`config.mk`:
```
export PLATFORM = asap7
export DESIGN_NAME = uart_rx_buffer
export DESIGN_NICKNAME = d
export VERILOG_FILES = /design/src/rtl/uart_rx_buffer.sv
export SDC_FILE = /design/constraint.sdc
export NUM_CORES = 1
export LEC_CHECK = 0
export BUFFER_PORTS_ARGS = -buffer_cell BUFx2_ASAP7_75t_R
export CORE_MARGIN = 1
export CORE_UTILIZATION = 54
export CORNER = WC
export DETAILED_ROUTE_END_ITERATION = 10
export PLACE_DENSITY = 0.77
export SYNTH_ARGS = -nofsm -noshare
export SYNTH_HDL_FRONTEND = slang
export SYNTH_SLANG_ARGS = --single-unit
```
`constraint.sdc`:
```
# times in ps, capacitances in fF
create_clock -name clk -period 530 [get_ports clk]
set_input_delay 106 -clock clk [delete_from_list [all_inputs] [get_ports clk]]
set_output_delay 106 -clock clk [all_outputs]
set_load 0.5 [all_outputs]
```
`src/rtl/uart_rx_buffer.sv`:
```
// Receive-side buffer behind a UART receiver. It captures one 9-bit frame per rising
// edge of Rx_done and checks parity. Good bytes go into a first-word fall-through FIFO;
// parity failures are counted and a full FIFO sets a sticky overflow flag.
module uart_rx_buffer #(
   parameter int FIFO_DEPTH = 8,
   parameter int ERRCNT_W   = 16
) (
   input  logic                        clk,
   input  logic                        resetn,
   input  logic                        PARITYSEL_Rx,
   input  logic                        Rx_done,
   input  logic [8:0]                  Rx_d_out,
   output logic                        Rd_valid,
   input  logic                        Rd_ready,
   output logic [7:0]                  Rd_data,
   output logic [$clog2(FIFO_DEPTH):0] Fifo_level,
   output logic                        Overflow,
   input  logic                        Err_clr,
   output logic [ERRCNT_W-1:0]         ERRCOUNTER
);

   localparam int PTR_W = $clog2(FIFO_DEPTH);
   localparam int LVL_W = PTR_W + 1;

   typedef enum logic [1:0] {CAP_IDLE, CAP_BAD, CAP_PUSH, CAP_OVFL} cap_act_e;

   logic                rx_done_q;
   logic [PTR_W-1:0]    wr_ptr;
   logic [PTR_W-1:0]    rd_ptr;
   logic [LVL_W-1:0]    level;
   logic [7:0]          mem [FIFO_DEPTH];
   logic                ovf_q;
   logic [ERRCNT_W-1:0] err_cnt;

   logic     cap;
   logic     parity_ok;
   logic     pop;
   logic     space;
   logic     push;
   cap_act_e cap_act;

   assign cap       = Rx_done & ~rx_done_q;
   assign parity_ok = ((^Rx_d_out) == PARITYSEL_Rx);
   assign pop       = Rd_valid & Rd_ready;
   // A pop in the same cycle frees a slot, so a full FIFO can still accept the push.
   assign space     = (level < LVL_W'(FIFO_DEPTH)) | pop;

   always_comb begin
      // NOTE: default first so every path assigns cap_act and no latch is inferred.
      cap_act = CAP_IDLE;
      if (cap) begin
         if (!parity_ok)
            cap_act = CAP_BAD;
         else if (space)
            cap_act = CAP_PUSH;
         else
            cap_act = CAP_OVFL;
      end
   end

   assign push = (cap_act == CAP_PUSH);

   // NOTE: non-blocking assignments for all state so every register samples pre-edge values.
   always_ff @(posedge clk or negedge resetn) begin
      if (!resetn) begin
         rx_done_q <= 1'b0;
         wr_ptr    <= '0;
         rd_ptr    <= '0;
         level     <= '0;
      end else begin
         rx_done_q <= Rx_done;
         if (push)
            wr_ptr <= wr_ptr + 1'b1;
         if (pop)
            rd_ptr <= rd_ptr + 1'b1;
         if (push && !pop)
            level <= level + 1'b1;
         else if (pop && !push)
            level <= level - 1'b1;
      end
   end

   // NOTE: storage has no reset; the level counter alone decides which entries are valid.
   always_ff @(posedge clk) begin
      if (push)
         mem[wr_ptr] <= Rx_d_out[7:0];
   end

   always_ff @(posedge clk or negedge resetn) begin
      if (!resetn) begin
         ovf_q   <= 1'b0;
         err_cnt <= '0;
      end else if (Err_clr) begin
         ovf_q   <= 1'b0;
         err_cnt <= '0;
      end else begin
         if (cap_act == CAP_OVFL)
            ovf_q <= 1'b1;
         if (cap_act == CAP_BAD && err_cnt != '1)
            err_cnt <= err_cnt + 1'b1;
      end
   end

   assign Rd_valid   = (level != '0);
   assign Rd_data    = mem[rd_ptr];
   assign Fifo_level = level;
   assign Overflow   = ovf_q;
   assign ERRCOUNTER = err_cnt;

endmodule
```
Word-level counts from Yosys, hierarchy flattened
Memory sizes are Yosys's and may differ from the RTL's.
Cells that the tools add are included.

operators by class
  add/sub/neg operators = 5
  multiply operators = 0
  divide/modulo/power cells = 0
  $lt $le $gt $ge = 1
  equality and inequality tests = 5
  shift-type cells = 0
  mux-type cells = 11
  bitwise logic cells = 4
  reductions and logical operators = 10

operators by type and width
  cell                                                 count
  two-way mux 16 bit                                   2
  adder 16 x 1 -> 16 bit, second input constant        1
  != test 16 bit, second input constant                1
  XOR reduction 9 bit                                  1
  two-way mux 4 bit                                    2
  adder 3 x 1 -> 3 bit, second input constant          2
  nonzero test 2 bit                                   3
  two-way mux 1 bit                                    5
  adder 4 x 1 -> 4 bit, second input constant          1
  equality test 2 bit, second input constant           2
  < comparator 4 bit, second input constant            1
  two-way mux 2 bit                                    2
  nonzero test 4 bit                                   1
  subtractor 4 x 1 -> 4 bit, second input constant     1
  logical AND 1 bit                                    3
  AND 1 bit                                            2
  equality test 2 x 1 -> 1 bit, second input constant  1
  logical NOT 1 bit                                    2
  equality test 1 bit                                  1
  inverter 1 bit                                       1
  bitwise OR 1 bit                                     1

storage, ports and cells
  flip-flop bits (word level) = 28
  latch bits = 0
  bits in writable memories = 64
  memory bits (read-only) = 0
  bits of input ports = 15
  output and inout bits = 30
  logic and storage cells = 43
  memories = 1

memories
  name  depth  bits a word  read ports  clocked after Yosys merged registers in  write ports  RTL line  source
  mem   8      8            1           0                                        1            31        logic [7:0] mem [FIFO_DEPTH];

Depth between registers and ports, before layout
Gate-level depths: netlist of run 1.

  word-level depth = 11
  mapped depth = 11
  depth with buffers taken out = 7

Worst setup path before layout of run 1
No wires, ideal clock.

  kind = input to register
  from = input Rx_d_out[4]
  to = memory mem[5][2]
  library setup time = 28.3 ps
  arrival = 523.3 ps
  required time = 501.7 ps
  slack = -21.6 ps
  cell stages on the path = 11
  buffers on the path = 4
  cell sequence = BUFx6f -> XNOR2x2 -> XNOR2x1 -> XNOR2x1 -> XOR2x2 -> BUFx6f -> OR5x1 -> BUFx6f -> BUFx12f -> NAND2x1 -> OA21x2

on the way
  word-level cells in the longest chain between the ends = 7

RTL lines
  element                                  RTL line  source
  start, declared                          12        input logic [8:0] Rx_d_out,
  XOR reduction 9 bit                      43        assign parity_ok = ((^Rx_d_out) == PARITYSEL_Rx);
  equality test 1 bit                      43
  two-way mux 2 bit                        52        if (!parity_ok)
  two-way mux 2 bit                        51        if (cap) begin
  equality test 2 bit                      61        assign push = (cap_act == CAP_PUSH);
  two-way mux 1 bit                        85        if (push)
  two-way mux 1 bit (implied by the code)  86        mem[wr_ptr] <= Rx_d_out[7:0];
  end, declared                            31

Every way passes these cells.

Final worst setup path of run 1
  from = register rd_ptr[1]
  to = output Rd_data[7]

on the way
  word-level cells in the longest chain between the ends = 1

RTL lines
  element                 RTL line  source
  start, declared         29        logic [PTR_W-1:0] rd_ptr;
  start signal, assigned  75        rd_ptr <= rd_ptr + 1'b1;
  memory (8 x 8 bit)      n/a
  end, declared           15        output logic [7:0] Rd_data,

Every way passes these cells.

==> results of run 1 <==
-- synth_stat cells (3+ instances only) --
cell type    instances
NAND2x1             96
OA21x2              75
DFFHQNx1            64
INVx1               53
OA211x2             30
DFFASRHQNx1         28
BUFx2               26
OR3x1               21
XNOR2x2             19
OAI21x1             16
OR2x2               12
AND3x1              10
AO21x1              10
AND2x2               9
OR4x1                9
BUFx3                6
BUFx6f               6
OR5x1                5
BUFx4f               4
NOR2x1               4
BUFx12f              3
XNOR2x1              3
-- worst max path at each step --
| stage | cells after the start | slack, ps | endpoint |
|---|---|---|---|
| after floorplan | 11 | -19 | mem[5][2]$_DFFE_PP_ |
| final | 6 | -15 | Rd_data[7] |
| after CTS | 7 | -15 | Rd_data[4] |
| after global placement | 9 | -5 | ERRCOUNTER[14]$_DFFE_PN0P_ |
| after detailed placement | 9 | -11 | ERRCOUNTER[14]$_DFFE_PN0P_ |
| after global routing | 7 | -29 | Rd_data[2] |
-- routing by layer --
metal / wire, microns / up-vias
M2: 501 / 2546
M1: - / 1823
M7: 0 / -
M6: 0 / 0
M4: 148 / 30
M3: 637 / 295
M5: 28 / 0
-- stage by stage --
step           hold slack (ps)  TNS (ps)  power (mW)  cells
3_5_place_dp             90.96    -214.8      0.6492    660
5_1_grt                  13.91    -213.0      0.7971    688
6_report                 22.33    -86.82      0.7686    688
3_3_place_gp             90.61    -92.46      0.6441    660
2_1_floorplan            77.75    -102.5      0.5999    543
4_1_cts                  5.151    -106.1      0.7631    686
-- area by class of cell --
type | count | area, sq um
flip-flops and latches | 92 | 29.28
multi-input cells | 325 | 33.48
fillers | 654 | 46.03
clock buffers | 11 | 1.064
clock inverters | 5 | 0.3645
inverters | 53 | 2.420
repair buffers | 92 | 8.690
well taps | 82 | 2.391
tie cells | 28 | 1.225
-- power by group --
group | total [mW] | switching [mW] | internal [mW]
Sequential | 0.303 | 0.0490 | 0.253
Combinational | 0.382 | 0.149 | 0.232
Clock | 0.0837 | 0.0537 | 0.0300
-- logic make-up after synthesis --
logic type                Yosys count  share of synthesized area (%)
AOI/OAI and AO/OA                 134                          20.68
DFF                                92                          42.24
xor gates and xnor gates           23                          5.385
buffers and inverters              98                          9.907
other                               1                        0.06310
and+or+nand+nor                   168                          21.73
-- sequential cells by signal, summed over array words and instances (netlist names) --
signal and cells:
mem 64, ERRCOUNTER 16, Fifo_level 4, rd_ptr 3
wr_ptr 3, Overflow 1, rx_done_q 1
-- worst max-delay path, cell delays in order (launching register included) --
cell and delay (ps):
DFFASRHQNx1 105, BUFx3 42, BUFx12f 31, OA211x2 55, OR3x1 46, OA21x2 31
BUFx2 30
-- timing repair --
action                                 in CTS  in global routing
setup endpoints to repair                   8                  9
resized for setup                          32                  7
setup buffers                               5                  1
hold buffers                                0                  1
gates cloned                                5                  0
endpoints found under the hold margin       0                  1
==> summary.txt, run 1 <==
Critical path
  – FF-to-FF setup slack: ~17 ps
  – R2R Path End: ERRCOUNTER[14]$_DFFE_PN0P_
  – Crit path max fanout: 18
  – Setup CP Type: register to primary output
  – Crit. End Element: primary output
  – R2r worst-path depth: 7
  – RR Startpoint: ERRCOUNTER[2]$_DFFE_PN0P_
  – Crit path launch: rd_ptr[1]$_DFFE_PN0P_
  – Critical Path AT: roughly 440 ps
  – Required @ worst endpoint: between 400 and 500 ps
  – Critical Path Source Type: register

Die
  – Initial Util: 55.48%
  – Die X: approximately 13 microns
  – Die area: roughly 180 sq um
  – Die Span Y: 13.33 microns
  – Ports: between 40 and 50
  – Std cell rows: 41
  – Core area: 124.9 sq um

Synthesis
  – Register bit total from synthesis: 92
  – Top cells by area, synth: DFFHQNx1 (27%), DFFASRHQNx1 (15%), NAND2x1 (12%)
  – Yosys warns: 1
  – Cell Area, Synth: just under 70 sq um
  – Mapped Avg Cell Area: approximately 0.13 sq um
  – Prevailing post-synth register cell: DFFHQNx1
  – Area leader, netlist: DFFHQNx1
  – Post-synth top area share: 26.92%
  – Post-synthesis sequential area ratio: between 40% and 50%
  – Async S/R FF share, synth: a little under a third
  – Syn Inst Count: slightly above 500
  – Post-synthesis cell type count: 29

STA
  – Final count of hold timing violations: 0
  – Fin crit share: 102.8%
  – Worst slew margin: 36.82%
  – Final setup vio count: 8
  – Max Slew Vio Count: 0
  – Post-route setup slack: -14.88 ps
  – Fin crit period: 544.9 ps
  – RSZ-0062 raised after global routing: yes
  – Slew @ Worst Pin: approximately 200 ps
  – Clock Skew: ~7 ps
  – FMAX: between 1500 and 2000 MHz

Routing
  – Avg Vias per Cell: around 6.8
  – Drt pass-1 iters: 2
  – # DRC: 0
  – 1st-iter DRT viols: 36
  – DR WL/cell: 1.911 microns
  – Final ANT Viol Nets: 0
  – Vias: 4694
  – Total wire length: 1315 microns

GRT
  – M3 usage: 18.80%
  – Total GRT Usage: a little under a tenth
  – Top Usage Layer GRT: M2
  – Vias in the first global route: roughly 4300
  – Largest net degree at the start of global routing: 29
  – Grt total ovfl: 0
  – Grt M4 use: roughly 2.1%
  – First-pass GRT wire length: about 2100 microns
  – GRT M2 Usage: 22.24%

Power
  – Worst VDD drop: roughly 0.0065 V
  – Cell Pwr Density: between 9000 and 10000 mW/mm^2
  – Leakage: around 900 nW

Hold path
  – Min-delay src: Err_clr
  – Min-Delay Path Depth: 2
  – Hold endpoint: ERRCOUNTER[15]$_DFFE_PN0P_
  – Worst min-delay path class: input pin to register

Final layout
  – Share of cells above drive strength 1: 43.23%
  – Most common cell after layout, fill and taps aside: NAND2x1
  – Cell area after layout: around 79 sq um
  – Area Growth Syn to Fin: 13.84%
  – ANT cells: 0
  – Commonest non-fill, non-tap cells in the layout: NAND2x1 (90), OA21x2 (75), BUFx2 (70)
  – Final Util: between 60% and 70%
  – Nets: slightly above 600

CTS
  – CTS clk-pin slew, worst paths: about 38 ps
  – Root buf cell: BUFx4
  – CTS Buf Count: 9
  – CTS H-Tree Depth: 3
  – TritonCTS clock tree: built
  – Clock Sink Count: 92
  – Worst-skew pair later-pin latency: between 90 and 100 ps
  – Clk buf depth: 2

Place
  – Post-DP Area: approximately 75 sq um
  – Detailed placement HPWL: between 800 and 900 microns
  – Placer Congestion: about 0.52
  – Pre-CTS setup slack: -11.47 ps
  – PortBufs: 44

Status
  – Status: finished, violations left
  – Failing checks: setup timing

Run
  – Max Cap Viol: 0
Power figures use the tool's default switching activity.
==> run 2: changes to the inputs <==
--- a/config.mk
+++ b/config.mk
@@ -5,11 +5,11 @@
 export SDC_FILE = /design/constraint.sdc
 export NUM_CORES = 1
 export LEC_CHECK = 0
-export BUFFER_PORTS_ARGS = -buffer_cell BUFx2_ASAP7_75t_R
 export CORE_MARGIN = 1
-export CORE_UTILIZATION = 54
+export CORE_UTILIZATION = 57
 export CORNER = WC
 export DETAILED_ROUTE_END_ITERATION = 10
+export DONT_BUFFER_PORTS = 1
 export PLACE_DENSITY = 0.77
 export SYNTH_ARGS = -nofsm -noshare
 export SYNTH_HDL_FRONTEND = slang
==> run 2 against run 1 <==
The run now ends clean. Total power down 0.90%. Final area down 4.7%. Global-route usage down 0.37 points. Via count down 3.5%. Die area down 4.5%. Final cell count down 8.6%. Core utilization up 0.35 points. First-iteration DRC count rose to 2.7 times the previous value. Clock skew down 0.46 ps. Wire length down 2.7%. Hold slack worse by 6.3 ps. Sequential share of layout area up 1.8 points.
==> summary.txt, run 2 (synthesis results as in run 1) <==
Status
  – Status: finished clean

Run
  – Max Cap Viol: 0

Critical path
  – Crit. End Element: primary output
  – Critical Path AT: 415 ps
  – Setup CP Type: register to primary output
  – Crit path max fanout: 18
  – Required @ worst endpoint: between 400 and 500 ps
  – Critical Path Source Type: register

Die
  – Die Span Y: roughly 13 microns
  – Die X: roughly 13 microns
  – Std cell rows: 40
  – Die area: about 170 sq um
  – Core area: 118.4 sq um
  – Ports: 45
  – Initial Util: 58.55%

CTS
  – TritonCTS clock tree: built
  – Clock Sink Count: 92
  – CTS clk-pin slew, worst paths: about 42 ps
  – CTS H-Tree Depth: 3
  – Worst-skew pair later-pin latency: 94 ps
  – CTS Buf Count: 9
  – Root buf cell: BUFx4
  – Clk buf depth: 2

Routing
  – Drt pass-1 iters: 3
  – Avg Vias per Cell: between 7 and 8
  – Vias: between 4000 and 5000
  – # DRC: 0
  – DR WL/cell: just over 2 microns
  – Total wire length: approximately 1300 microns
  – 1st-iter DRT viols: 97
  – Final ANT Viol Nets: 0

STA
  – Fin crit period: roughly 520 ps
  – FMAX: 1921 MHz
  – Final setup vio count: 0
  – Final count of hold timing violations: 0
  – WHS: approximately 16 ps
  – Worst slew margin: between 30 and 40%
  – Max Slew Vio Count: 0
  – Setup_tns: 0 ps
  – Fin crit share: a little over nine tenths
  – Clock Skew: between 6 and 7 ps
  – RSZ-0062 raised after global routing: yes
  – Slew @ Worst Pin: 197.0 ps

GRT
  – First-pass GRT wire length: approximately 1900 microns
  – Grt total ovfl: 0
  – Grt M4 use: about 3.4%
  – Total GRT Usage: a little under a tenth
  – Vias in the first global route: between 3000 and 4000
  – M3 usage: roughly 18%
  – Top Usage Layer GRT: M2
  – GRT M2 Usage: about a fifth
  – Largest net degree at the start of global routing: 38

Power
  – Cell Pwr Density: ~10000 mW/mm^2
  – Final Power: between 0.7 and 0.8 mW
  – Leakage: between 800 and 900 nW
  – Worst VDD drop: 0.005787 V

Final layout
  – Most common cell after layout, fill and taps aside: NAND2x1
  – Fill count: roughly 610
  – Biggest register: mem
  – Cell area after layout: between 70 and 80 sq um
  – Commonest non-fill, non-tap cells in the layout: NAND2x1 (91), OA21x2 (75), DFFHQNx1 (64)
  – Reg area: between 20 and 30 sq um
  – Area Growth Syn to Fin: 8.478%
  – Nets: between 500 and 600
  – Max reg flops: 64
  – Final Util: 63.51%
  – Share of cells above drive strength 1: 37.16%
  – ANT cells: 0
  – Area of the multi-input gates: 33.42 sq um

Hold path
  – Worst min-delay path class: input pin to register

Place
  – PortBufs: 0
  – Post-DP Area: ~70 sq um
  – Detailed placement HPWL: between 800 and 900 microns
  – Placer Congestion: between 0.5 and 0.6
==> run 2: cell type report <==
cell class / count / area share [%]
tie: 28 / 1.629
sequential: 92 / 38.94
clock inverter: 2 / 0.1939
tap: 80 / 3.103
timing repair buffer: 35 / 6.011
inverter: 53 / 3.200
multi-input combinational: 325 / 44.44
clock buffer: 14 / 2.482
==> run 2: worst max-delay path, cell delays in order (launching register included) <==
cell and delay [ps]:
DFFASRHQNx1 100, BUFx3 40, BUFx12f 34, NAND2x1 15
OA211x2 53, OR3x1 45, OA21x2 30
==> run 2: timing repair <==
| item | in CTS | in global routing |
|---|---|---|
| endpoints found under the hold margin | 31 | 1 |
| pin swaps | 0 | 7 |
| endpoints found under the setup margin | 8 | 11 |
| setup buffers | 1 | 4 |
| resized for setup | 7 | 26 |
| hold buffers | 3 | 1 |
| cloned | 0 | 6 |
==> run 2: routing by layer <==
metal,routed length [microns],vias to the layer above
M4,134,32
M7,0,-
M2,503,2535
M3,611,253
M6,0,0
M5,30,0
M1,-,1710
==> run 2: worst paths after layout <==
path,startpoint,end,slack (ps),depth (start not counted)
setup / recovery,rd_ptr[1]$_DFFE_PN0P_,Rd_data[4],9,6
hold / removal,Err_clr,ERRCOUNTER[15]$_DFFE_PN0P_,16,2
setup reg to reg,ERRCOUNTER[3]$_DFFE_PN0P_,ERRCOUNTER[9]$_DFFE_PN0P_,16,8
hold reg to reg,ERRCOUNTER[15]$_DFFE_PN0P_,ERRCOUNTER[15]$_DFFE_PN0P_,90,1
max in group asynchronous,resetn,Fifo_level[3]$_DFFE_PN0P_,441,1
min in group asynchronous,resetn,ERRCOUNTER[13]$_DFFE_PN0P_,38,1
==> run 2: per-stage QoR <==
stage,setup slack (ps),instances
floorplan,-19.34,543
global placement,24.97,598
detailed placement,21.26,598
CTS,3.381,618
global route,-5.594,629
finish,9.381,629
==> run 2: report_power, final <==
group | internal (mW) | switching, mW | total (mW)
Sequential | 0.253 | 0.0491 | 0.303
Combinational | 0.211 | 0.141 | 0.353
Clock | 0.0529 | 0.0532 | 0.106
Total | 0.517 | 0.243 | 0.762
==> run 3: changes to the inputs <==
--- a/config.mk
+++ b/config.mk
@@ -6,11 +6,11 @@
 export NUM_CORES = 1
 export LEC_CHECK = 0
 export CORE_MARGIN = 1
-export CORE_UTILIZATION = 57
+export CORE_UTILIZATION = 48
 export CORNER = WC
 export DETAILED_ROUTE_END_ITERATION = 10
 export DONT_BUFFER_PORTS = 1
-export PLACE_DENSITY = 0.77
+export PLACE_DENSITY = 0.67
 export SYNTH_ARGS = -nofsm -noshare
 export SYNTH_HDL_FRONTEND = slang
 export SYNTH_SLANG_ARGS = --single-unit
==> run 3 against run 2 <==
Clock power fell by 17%. Hold slack got worse by 0.95 ps. Critical path depth fell by 1. Flip-flop and latch count did not move. Register-to-register slack improved by 3 ps. Global-route usage fell by 1.1 points. Final cell count rose by 1.9%. Largest cell class unchanged. Total power fell by 3.5%. Highest routed layer unchanged. Count of clock-buffer cells in the layout did not move. Sequential power barely moved. Via count fell by 3.7%. Core utilization fell by 11 points.
==> summary.txt, run 3 (synthesis results as in run 1) <==
STA
  – RSZ-0062 raised after global routing: no
  – Final count of hold timing violations: 0
  – WHS: between 15 and 20 ps
  – Slew @ Worst Pin: between 150 and 200 ps
  – FMAX: 1947 MHz
  – Max Slew Vio Count: 0
  – Setup_tns: 0 ps
  – Fin crit period: 513.5 ps
  – Final setup vio count: 0
  – Clock Skew: 6.675 ps
  – Fin crit share: 96.88%
  – Worst slew margin: between 30% and 40%

CTS
  – Clk buf depth: 2
  – CTS clk-pin slew, worst paths: approximately 40 ps
  – CTS H-Tree Depth: 3
  – Worst-skew pair later-pin latency: approximately 96 ps
  – Clock Sink Count: between 90 and 100
  – TritonCTS clock tree: built
  – CTS Buf Count: 9
  – Root buf cell: BUFx4

Power
  – Seq pwr share: ~41%
  – Leakage: between 800 and 900 nW
  – Sw Share: about a third
  – Comb power frac: roughly 47%
  – Cell Pwr Density: just under 10000 mW/mm^2
  – Internal power: between 0.4 and 0.5 mW
  – Final Power: ~0.74 mW
  – Worst VDD drop: roughly 0.0029 V
  – Sw Pwr: 0.2371 mW
  – Clock group share of total power: between 10% and 20%

Final layout
  – ANT cells: 0
  – Final Util: a little over half
  – Commonest non-fill, non-tap cells in the layout: NAND2x1 (91), OA21x2 (75), DFFHQNx1 (64)
  – Most common cell after layout, fill and taps aside: NAND2x1
  – Area Growth Syn to Fin: 7.826%
  – Max reg flops: 64
  – Nets: 563
  – Post-Layout Cell Count: 641
  – Biggest register: mem
  – Share of cells above drive strength 1: 37.61%

GRT
  – Vias in the first global route: just under 4000
  – Total GRT Usage: 7.917%
  – First-pass GRT wire length: 1930 microns
  – Grt total ovfl: 0
  – Largest net degree at the start of global routing: 37

Die
  – Die area: roughly 200 sq um
  – Die Span Y: roughly 14 microns
  – Core area: approximately 140 sq um
  – Std cell rows: between 40 and 50
  – Initial Util: 48.67%
  – Ports: 45
  – Die X: about 14 microns

Place
  – Inst Count DP: around 600
  – Placer Congestion: 0.5508
  – Detailed placement HPWL: around 840 microns
  – PortBufs: 0

Critical path
  – Critical Path Source Type: register
  – RR Startpoint: ERRCOUNTER[0]$_DFFE_PN0P_
  – Crit path launch: rd_ptr[0]$_DFFE_PN0P_
  – Crit. End Element: primary output
  – Setup CP Type: register to primary output
  – Required @ worst endpoint: ~420 ps
  – FF-to-FF setup slack: between 15 and 20 ps
  – Critical Path AT: about 400 ps
  – Crit path max fanout: 11

Routing
  – Avg Vias per Cell: ~6.8
  – Drt pass-1 iters: 4
  – 1st-iter DRT viols: 90
  – DR WL/cell: around 2 microns
  – Vias: approximately 4400
  – Final ANT Viol Nets: 0
  – # DRC: 0
  – Total wire length: between 1000 and 1500 microns

Run
  – Max Cap Viol: 0

Hold path
  – Min-delay src: Err_clr
  – Worst min-delay path class: input pin to register

Status
  – Status: finished clean
[run 3: cell types whose count changed in the layout (fill, tap and decap cells not counted), sizes merged]
cell | before | now
BUF | 49 | 53
[run 3: final cells by class]
cell class | count | area (sq um)
tie | 28 | 1.225
inverter | 53 | 2.347
sequential | 92 | 29.28
fill | 719 | 67.68
timing repair buffer | 39 | 4.345
tap | 88 | 2.566
clock buffer | 14 | 1.414
clock inverter | 2 | 0.1458
multi-input combinational | 325 | 33.42
[run 3: what timing repair did]
item,4_1_cts,5_1_grt
hold buffers,3,1
setup buffers,3,6
cloned,1,3
endpoints found under the setup margin,8,12
gates resized for setup,5,14
endpoints found under the hold margin,31,1
pin swaps,0,2
[run 3: through the flow]
| step | worst slack [ps] | cell area (sq um) |
|---|---|---|
| detailed placement | 10.16 | 71.17 |
| global route | 0.9502 | 74.74 |
| global placement | 22.56 | 71.17 |
| CTS | 1.048 | 73.38 |
| finish | 16.51 | 74.74 |
| floorplan | -19.34 | 71.86 |
[run 3: worst paths after layout]
| check | endpoint | cells after the start |
|---|---|---|
| worst min register to register | ERRCOUNTER[15]$_DFFE_PN0P_ | 1 |
| max in group asynchronous | Fifo_level[3]$_DFFE_PN0P_ | 1 |
| worst max-delay path | Rd_data[1] | 5 |
| worst max register to register | ERRCOUNTER[9]$_DFFE_PN0P_ | 8 |
| worst min-delay path | ERRCOUNTER[15]$_DFFE_PN0P_ | 2 |
| min in group asynchronous | ERRCOUNTER[15]$_DFFE_PN0P_ | 1 |
[run 3: power groups by stage]
stage               Sequential (mW)  Clock [mW]  Combinational, mW
floorplan                     0.302           0              0.298
global placement              0.309           0              0.312
detailed placement            0.310           0              0.314
CTS                           0.302      0.0896              0.325
global route                  0.306      0.0950              0.364
finish                        0.302      0.0880              0.345
[run 3: per-layer routing]
metal / global-route usage, % / wire length [microns]
M5: 1.464 / 24
M6: 0 / 0
M4: 4.330 / 141
M2: 17.38 / 506
M7: 0 / 0
M3: 15.53 / 608
[run 3: worst max-delay path, cell delays in order, from the launching register on]
cell and delay (ps):
DFFASRHQNx1 98, BUFx6f 41, BUFx3 44, OA211x2 54, OR3x1 46, OA21x2 29
